===== config.mk =====
export PLATFORM = ihp-sg13g2
export DESIGN_NAME = fetch_stage_flat
export DESIGN_NICKNAME = d
export VERILOG_FILES = /design/src/rtl/fetch_stage_if.sv /design/src/rtl/fetch_stage.sv /design/src/flat_wrapper.sv
export SDC_FILE = /design/constraint.sdc
export NUM_CORES = 1
export LEC_CHECK = 0
export BUFFER_PORTS_ARGS = -buffer_cell sg13g2_buf_4
export CORE_MARGIN = 30
export CORE_UTILIZATION = 55
export CTS_CLUSTER_DIAMETER = 50
export DETAILED_ROUTE_END_ITERATION = 10
export PLACE_DENSITY_LB_ADDON = 0.1
export SLEW_MARGIN = 0
export SYNTH_ARGS = -nofsm -noshare
export SYNTH_HDL_FRONTEND = slang
export SYNTH_SLANG_ARGS = --single-unit

===== constraint.sdc =====
create_clock -name clk -period 4.28 [get_ports clk]
set_input_delay 0.214 -clock clk [delete_from_list [all_inputs] [get_ports clk]]
set_output_delay 0.214 -clock clk [all_outputs]
set_load 0.005 [all_outputs]

===== src/rtl/fetch_stage_if.sv =====
// Instruction-memory bus between the fetch stage (master) and the ROM (slave).
interface fetch_stage_if #(
  parameter int unsigned IW = 32,
  parameter int unsigned AW = 7
);
  logic [AW-1:0] imem_addr;
  logic          imem_en;
  logic [IW-1:0] imem_q;

  modport master (output imem_addr, output imem_en, input imem_q);
  modport slave  (input imem_addr, input imem_en, output imem_q);
endinterface


===== src/rtl/fetch_stage.sv =====
// IF stage: PC register, next-PC selection, ROM addressing and IF/ID register.
module fetch_stage #(
  parameter int unsigned N  = 64,
  parameter int unsigned IW = 32,
  parameter int unsigned AW = 7
) (
  input  logic            clk,
  input  logic            reset,
  input  logic            stall_F,
  input  logic            flush_D,
  input  logic            pc_src,
  input  logic [N-1:0]    pc_branch,
  fetch_stage_if.master   imem,
  output logic [IW-1:0]   instr_D,
  output logic [N-1:0]    pc_D,
  output logic            valid_D,
  output logic [31:0]     fetch_count
);

  localparam int unsigned CW = 32;
  localparam logic [CW-1:0] COUNT_MAX = {CW{1'b1}};

  typedef enum logic [0:0] {
    BOOT = 1'b0,
    RUN  = 1'b1
  } state_t;

  state_t        state;
  logic [N-1:0]  pc;
  logic          en_q;

  // ROM address comes straight from the PC register; byte offset bits dropped.
  assign imem.imem_addr = pc[AW+1:2];
  assign imem.imem_en   = en_q;

  // FSM, PC and IF/ID register; redirect beats stall beats flush beats fetch.
  always_ff @(posedge clk or posedge reset) begin
    if (reset) begin
      state       <= BOOT;
      pc          <= '0;
      en_q        <= 1'b0;
      instr_D     <= '0;
      pc_D        <= '0;
      valid_D     <= 1'b0;
      fetch_count <= '0;
    end else begin
      case (state)
        BOOT: begin
          state   <= RUN;
          en_q    <= 1'b1;
          pc      <= '0;
          instr_D <= '0;
          pc_D    <= '0;
          valid_D <= 1'b0;
        end
        RUN: begin
          en_q <= 1'b1;
          if (pc_src) begin
            pc      <= pc_branch;
            instr_D <= '0;
            pc_D    <= '0;
            valid_D <= 1'b0;
          end else if (stall_F) begin
            // PC holds; a coincident flush still squashes the IF/ID entry.
            if (flush_D) begin
              instr_D <= '0;
              pc_D    <= '0;
              valid_D <= 1'b0;
            end
          end else if (flush_D) begin
            pc      <= pc + N'(4);
            instr_D <= '0;
            pc_D    <= '0;
            valid_D <= 1'b0;
          end else begin
            pc      <= pc + N'(4);
            instr_D <= imem.imem_q;
            pc_D    <= pc;
            valid_D <= 1'b1;
            if (fetch_count != COUNT_MAX) begin
              fetch_count <= fetch_count + CW'(1);
            end
          end
        end
        default: begin
          state <= BOOT;
          en_q  <= 1'b0;
        end
      endcase
    end
  end

endmodule


===== src/flat_wrapper.sv =====
// flat-port wrapper written by rule: the top's interface ports become plain ports
module fetch_stage_flat 
#(
  parameter int unsigned N  = 64,
  parameter int unsigned IW = 32,
  parameter int unsigned AW = 7
)
  (clk, reset, stall_F, flush_D, pc_src, pc_branch, instr_D, pc_D, valid_D, fetch_count, imem_imem_addr, imem_imem_en, imem_imem_q);
  fetch_stage_if #(.IW(IW), .AW(AW)) imem_i ();
  input  logic clk;
  input  logic reset;
  input  logic stall_F;
  input  logic flush_D;
  input  logic pc_src;
  input  logic [N-1:0] pc_branch;
  output logic [IW-1:0] instr_D;
  output logic [N-1:0] pc_D;
  output logic valid_D;
  output logic [31:0] fetch_count;
  output wire logic [$bits(imem_i.imem_addr)-1:0] imem_imem_addr;
  output wire logic [$bits(imem_i.imem_en)-1:0] imem_imem_en;
  input wire logic [$bits(imem_i.imem_q)-1:0] imem_imem_q;
  assign imem_imem_addr = imem_i.imem_addr;
  assign imem_imem_en = imem_i.imem_en;
  assign imem_i.imem_q = imem_imem_q;
  fetch_stage #(.N(N), .IW(IW), .AW(AW)) u_core (.clk(clk), .reset(reset), .stall_F(stall_F), .flush_D(flush_D), .pc_src(pc_src), .pc_branch(pc_branch), .imem(imem_i), .instr_D(instr_D), .pc_D(pc_D), .valid_D(valid_D), .fetch_count(fetch_count));
endmodule

==> reports/metrics.csv, run 1 <==
metric,value,unit
timing.hold.ws,0.02180,ns
r2r_start,u_core.pc[19],
drc,0,
nets,1430,
final_area,22580,µm²
clock_skew,0.009093,ns
startpoint,u_core.pc[19],
synth_area_leaders,"dfrbpq_1 55%, a22oi_1 6.5%, inv_1 3.8%, buf_1 2.8%, nand4_1 2.8%",
drtAntennaViolNets,0,
synth_nets,1101,
cts_tree,done,
crit_path_end,u_core.pc[48],
synth-seq-cells,194,
hold_viol,0,
diodes,0,
relSlewSlack,82.03,%
clk_latency,0.38,ns
clk_pin_slew,0.03,ns
cap_violations,0,
vias,8478,
clock_sinks,194,
routed_wl,43.97,mm
grt_pass1_wl,64.70,mm
fin_crit_sh,48.12,%
start_util,56.08,%
cts_buffers,49,
grt_pass1_vias,8585,
avgViaCountPerCell,6.379,
port_buffers,237,
critPathKind,reg -> reg,
r2r-end,u_core.pc[48],
violations,max-fanout violations,
drive_gt1_share,22.42,%
setup_tns,0,ns
synth_top_cells_by_count,"194 x dfrbpq_1, 120 x inv_1, 103 x a22oi_1",
wl_per_cell,33.09,µm
grt-ovfl-total,0,
worst_pin_slew,0.4505,ns
path_max_fanout,8,
min_from,imem_imem_q[19],
firstDrtPassIters,4,
grt_antenna_before_repair,0,
start_kind,flip-flop,
clock_path_buffers,3,
die-area,56040,µm²
p_per_area,198.8,nW/µm²
syn2layout_area_growth,31.42,%
yosys.area.top_type,dfrbpq_1,
fmax,485.5,MHz
synth.distinct_cells,34,
syn_area_per_cell,17.18,µm²
max_stage_delay,0.39,ns
die_width,236.7,µm
drv_fanout,1,
synth_top_area_share,55.34,%
cp_data_arrival_time,2.32,ns
grt_max_degree,17,
status,finished with violations,
slowest_stage,nor4_2,
io_pins,238,
dpl_cell_area,20560,µm²
syn-cell-area,17180,µm²
path_delay_family,simple AND/OR/NAND/NOR gates,
worst-path-buf-inv,2,
fin_crit,2.060,ns
ys.flop_type,dfrbpq_1,
rsz0062_at_grt,false,
rows,46,
dpl.hpwl,34.70,mm
slew_violations,0,
h-tree-depth,5,
n_fill_cell,1315,
cts_resized,0,
reg2reg_depth,7,
yosysWarningCount,1,
worst_hold_path_type,in -> reg,
tap_cells,0,
root_buffer,buf_8,
utilization,73.71,%
worst-path-stages,7,
cp_cell_sequence,nand4_1 -> nor4_2 -> nand3_1 -> buf_1 -> buf_1 -> or4_1 -> and4_1,
synthCells,1000,
path_common_cell,buf_1,
worstPathRequired,4.54,ns
die_h,236.7,µm
grtUsageTotal,10.29,%
reg2reg_slack,2.22,ns
yosysSeqAreaShare,55.34,%
setup_viol,0,
synth.most_common_cell,dfrbpq_1,
endpoint_kind,flip-flop,
dr.first_iter.drc_count,488,
p_leak,689.3,nW
irDropWorstVdd,5.772,mV
core,30630,µm²
routabilityCongestion,0.5892,
-- report_power, final --
part,internal (mW),total (mW),switching (mW)
clock network,1.11,1.66,0.549
logic,0.134,0.256,0.122
registers,2.52,2.57,0.0485
-- registers in the layout (all words and copies together), names as in the netlist --
signal              count
u_core.state            1
u_core.fetch_count     32
u_core.valid_D          1
u_core.pc_D            64
u_core.instr_D         32
u_core.pc              64
-- worst min-delay path by stage --
| stage | end | slack [ns] | cells past startpoint |
|---|---|---|---|
| after floorplan | u_core.fetch_count[31] | 0.28 | 2 |
| after global placement | u_core.fetch_count[27] | 0.28 | 1 |
| after detailed placement | u_core.fetch_count[28] | 0.29 | 1 |
| after CTS | u_core.instr_D[1] | 0.0005 | 3 |
| after global routing | u_core.pc[0] | 0.002 | 3 |
| final | u_core.instr_D[19] | 0.02 | 3 |
-- cells by family after synthesis --
family	share of synthesized area, %
compound gates	12.68
xor+xnor	4.733
buf+inv	8.610
flops	55.34
mux	0.3169
other cells	0.04226
simple gates	18.29
-- layout by cell type, fill, tap and decap left out --
master / instances
buf_4: 237
dfrbpq_1: 194
inv_1: 122
buf_1: 105
a22oi_1: 103
nand2_1: 58
nand3_1: 49
o21ai_1: 45
nand4_1: 44
a21oi_1: 44
nor2_1: 36
buf_8: 33
xnor2_1: 32
dlygate4sd3_1: 31
xor2_1: 24
nor3_1: 22
and2_1: 20
and4_1: 18
buf_16: 16
nor4_1: 15
or2_1: 13
a221oi_1: 13
and3_1: 11
or4_1: 10
nand2b_1: 9
nor4_2: 5
a21o_1: 5
nor3_2: 3
mux2_1: 3
nand3b_1: 2
nand2_2: 2
nor2b_1: 2
nor2_2: 1
and2_2: 1
tiehi: 1
-- what timing repair did --
| action | 4_1_cts | 5_1_grt |
|---|---|---|
| setup endpoints to repair | 0 | 0 |
| endpoints found under the hold margin | 27 | 4 |
| hold buffers | 27 | 4 |
| setup buffers | 0 | 0 |
-- stage by stage --
stage | cells | setup slack (ns) | total power [mW]
CTS | 1325 | 2.286 | 4.492
global route | 1329 | 2.109 | 4.596
finish | 1329 | 2.220 | 4.488
detailed placement | 1247 | 2.316 | 2.826
global placement | 1247 | 2.361 | 2.819
floorplan | 1000 | 0.5677 | 2.705
-- worst min-delay path: stages --
cell,delay [ns]
buf_4,0.06
a22oi_1,0.05
inv_1,0.03
-- cell type report --
type | instances | area [µm²] | area share (%)
multi-input cells | 590 | 6189 | 27.41
clock inverters | 2 | 10.89 | 0.04822
inverters | 120 | 653.2 | 2.893
clock buffers | 49 | 1504 | 6.662
tie cells | 1 | 7.258 | 0.03215
flip-flops and latches | 194 | 9504 | 42.10
repair buffers | 373 | 4708 | 20.86
-- routing by layer --
metal | track usage [%] | wire [µm]
Metal3 | 16.67 | 20240
Metal5 | 0 | 8
Metal2 | 25.31 | 22190
Metal4 | 0.09432 | 1533
Note: power is estimated with default switching activity, not from simulation.
==> run 2, diff against run 1 <==
==> constraint.sdc (replaced) <==
create_clock -name clk -period 2.1 [get_ports clk]
set_input_delay 0.105 -clock clk [delete_from_list [all_inputs] [get_ports clk]]
set_output_delay 0.105 -clock clk [all_outputs]
set_load 0.005 [all_outputs]
==> run 2 against run 1 <==
Compared with the run above:
- the run still ends with max-fanout violations unresolved
- wire length up 3.1%
- combinational power up 140%
- die area unchanged
- sequential power up 100%
- final cell count up 6.0%
- global-route usage up 0.31 points
==> reports/metrics.csv, run 2 (synthesis gave the netlist of run 1 again) <==
metric,value,unit,change
violations,max-fanout violations,,unchanged
fmax,551.6,MHz,was 485.5 MHz
dpl_cell_area,20700,µm²,was 20560 µm²
rows,46,,unchanged
diodes,0,,unchanged
cts_resized,0,,unchanged
cap_violations,0,,unchanged
drive_gt1_share,22.14,%,was 22.42%
clock_sinks,194,,unchanged
core,30630,µm²,unchanged
tap_cells,0,,unchanged
grt_pass1_vias,9143,,was 8585
drc,0,,unchanged
p_per_area,388.4,nW/µm²,was 198.8 nW/µm²
start_kind,flip-flop,,unchanged
endpoint_kind,flip-flop,,unchanged
rsz0062_at_grt,false,,unchanged
timing.hold.ws,0.02874,ns,was 0.02180 ns
syn2layout_area_growth,38.41,%,was 31.42%
die-area,56040,µm²,unchanged
grt_max_degree,17,,unchanged
clock_path_buffers,3,,unchanged
nets,1510,,was 1430
worstPathRequired,2.35,ns,was 4.54 ns
p_comb_share,6.6,%,was 5.7%
n_fill_cell,1198,,was 1315
p_leak,647.4,nW,was 689.3 nW
h-tree-depth,5,,unchanged
firstDrtPassIters,5,,was 4
worst_hold_path_type,in -> reg,,unchanged
status,finished with violations,,unchanged
irDropWorstVdd,11.02,mV,was 5.772 mV
mostFrequentLayoutCell,buf_4,,unchanged
relSlewSlack,84.05,%,was 82.03%
clock_skew,0.007332,ns,was 0.009093 ns
dpl.hpwl,34.88,mm,was 34.70 mm
switching_share,16.12,%,was 16.05%
switchingPower,1.489,mW,was 720.1 µW
fin_crit_sh,86.33,%,was 48.12%
fin_crit,1.813,ns,was 2.060 ns
reg2reg_slack,0.29,ns,was 2.22 ns
grt_pass1_wl,67.03,mm,was 64.70 mm
io_pins,238,,unchanged
setup_tns,0,ns,unchanged
die_width,236.7,µm,unchanged
start_util,56.08,%,unchanged
clk_pin_slew,0.03,ns,about the same
dr.first_iter.drc_count,496,,was 488
avgViaCountPerCell,6.287,,was 6.379
root_buffer,buf_8,,unchanged
layout_common_cells,"238 x buf_4, 194 x dfrbpq_1, 121 x inv_1, 107 x buf_1, 103 x a22oi_1",,"was 237 x buf_4, 194 x dfrbpq_1, 122 x inv_1, 105 x buf_1, 103 x a22oi_1"
cp_data_arrival_time,2.06,ns,was 2.32 ns
path_max_fanout,7,,was 8
routabilityCongestion,0.5899,,was 0.5892
reg2reg_depth,6,,was 7
clkPwrFrac,36.7,%,was 37.0%
wl_per_cell,32.19,µm,was 33.09 µm
worst_pin_slew,0.3999,ns,was 0.4505 ns
grt-ovfl-total,0,,unchanged
p_seq_share,56.7,%,was 57.3%
grt_antenna_before_repair,0,,unchanged
hold_viol,0,,unchanged
port_buffers,237,,unchanged
grtUsageTotal,10.60,%,was 10.29%
cts_tree,done,,unchanged
hold_path_depth,3,,unchanged
drv_fanout,1,,unchanged
final_area,23780,µm²,was 22580 µm²
slew_violations,0,,unchanged
die_h,236.7,µm,unchanged
cts_buffers,49,,unchanged
cp_cell_sequence,nand4_1 -> nor4_2 -> nand3_1 -> buf_2 -> o21ai_1 -> and4_1,,was nand4_1 -> nor4_2 -> nand3_1 -> buf_1 -> buf_1 -> or4_1 -> and4_1
critPathKind,reg -> reg,,unchanged
vias,8859,,was 8478
setup_viol,0,,unchanged
finalPower,9.234,mW,was 4.488 mW
drtAntennaViolNets,0,,unchanged
internal-power,7.745,mW,was 3.767 mW
slowest_stage,nand3_1,,was nor4_2
largest_registers,"u_core.pc x64, u_core.pc_D x64",,unchanged
routed_wl,45.35,mm,was 43.97 mm
clk_latency,0.37,ns,was 0.38 ns
max_stage_delay,0.38,ns,was 0.39 ns
-- run 2: cell types whose count changed in the layout (fill, tap and decap cells not counted) --
| cell | previous run | this run |
|---|---|---|
| inv_1 | 122 | 121 |
| buf_2 | 0 | 12 |
| buf_4 | 237 | 238 |
| buf_1 | 105 | 107 |
| dlygate4sd3_1 | 31 | 96 |
| inv_2 | 0 | 1 |
-- run 2: worst max-delay path: cells and delay by family (launching register included) --
kind	cells	cell delay [ns]
flops	1	0.25
compound gates	1	0.12
buf+inv	1	0.18
simple gates	4	1.14
-- run 2: layout make-up --
type | instances | area, µm² | area share, %
Sequential cell | 194 | 9504 | 39.97
Multi-Input combinational cell | 590 | 6189 | 26.03
Timing Repair Buffer | 453 | 5908 | 24.85
Clock buffer | 49 | 1504 | 6.326
Inverter | 120 | 655.0 | 2.755
Clock inverter | 2 | 10.89 | 0.04578
Tie cell | 1 | 7.258 | 0.03052
-- run 2: worst paths after layout --
| check | to | startpoint |
|---|---|---|
| setup / recovery | u_core.pc[51] | u_core.pc[19] |
| hold / removal | u_core.pc[54] | pc_branch[54] |
| setup reg to reg | u_core.pc[51] | u_core.pc[19] |
| hold reg to reg | u_core.fetch_count[27] | u_core.fetch_count[27] |
| max in group asynchronous | u_core.pc_D[55] | reset |
| min in group asynchronous | u_core.pc[14] | reset |
-- run 2: what timing repair did --
item	CTS	global route
endpoints found under the setup margin	0	0
setup buffers	0	0
endpoints found under the hold margin	98	0
hold buffers	96	0
-- run 2: layer usage --
layer / GRT usage (%) / routed length (µm) / vias up
Metal1: - / - / 4439
Metal2: 25.65 / 22730 / 4134
Metal3: 17.10 / 20650 / 286
Metal4: 0.6131 / 1965 / 0
Metal5: 0 / 0 / -
-- run 2: power groups by stage --
| stage | clock [mW] | combinational [mW] | sequential (mW) |
|---|---|---|---|
| floorplan | 0 | 0.229 | 5.26 |
| finish | 3.39 | 0.608 | 5.24 |
| detailed placement | 0 | 0.485 | 5.28 |
| global placement | 0 | 0.479 | 5.27 |
| CTS | 3.41 | 0.603 | 5.24 |
| global route | 3.56 | 0.656 | 5.25 |
-- run 2: per-stage QoR --
stage | setup slack (ns) | util, % | instances
finish | 0.2871 | 77.63 | 1409
global route | 0.1341 | 77.63 | 1409
CTS | 0.3185 | 77.63 | 1409
detailed placement | 0.3263 | 67.56 | 1262
global placement | 0.4172 | 67.56 | 1262
floorplan | 0.1158 | - | 1000
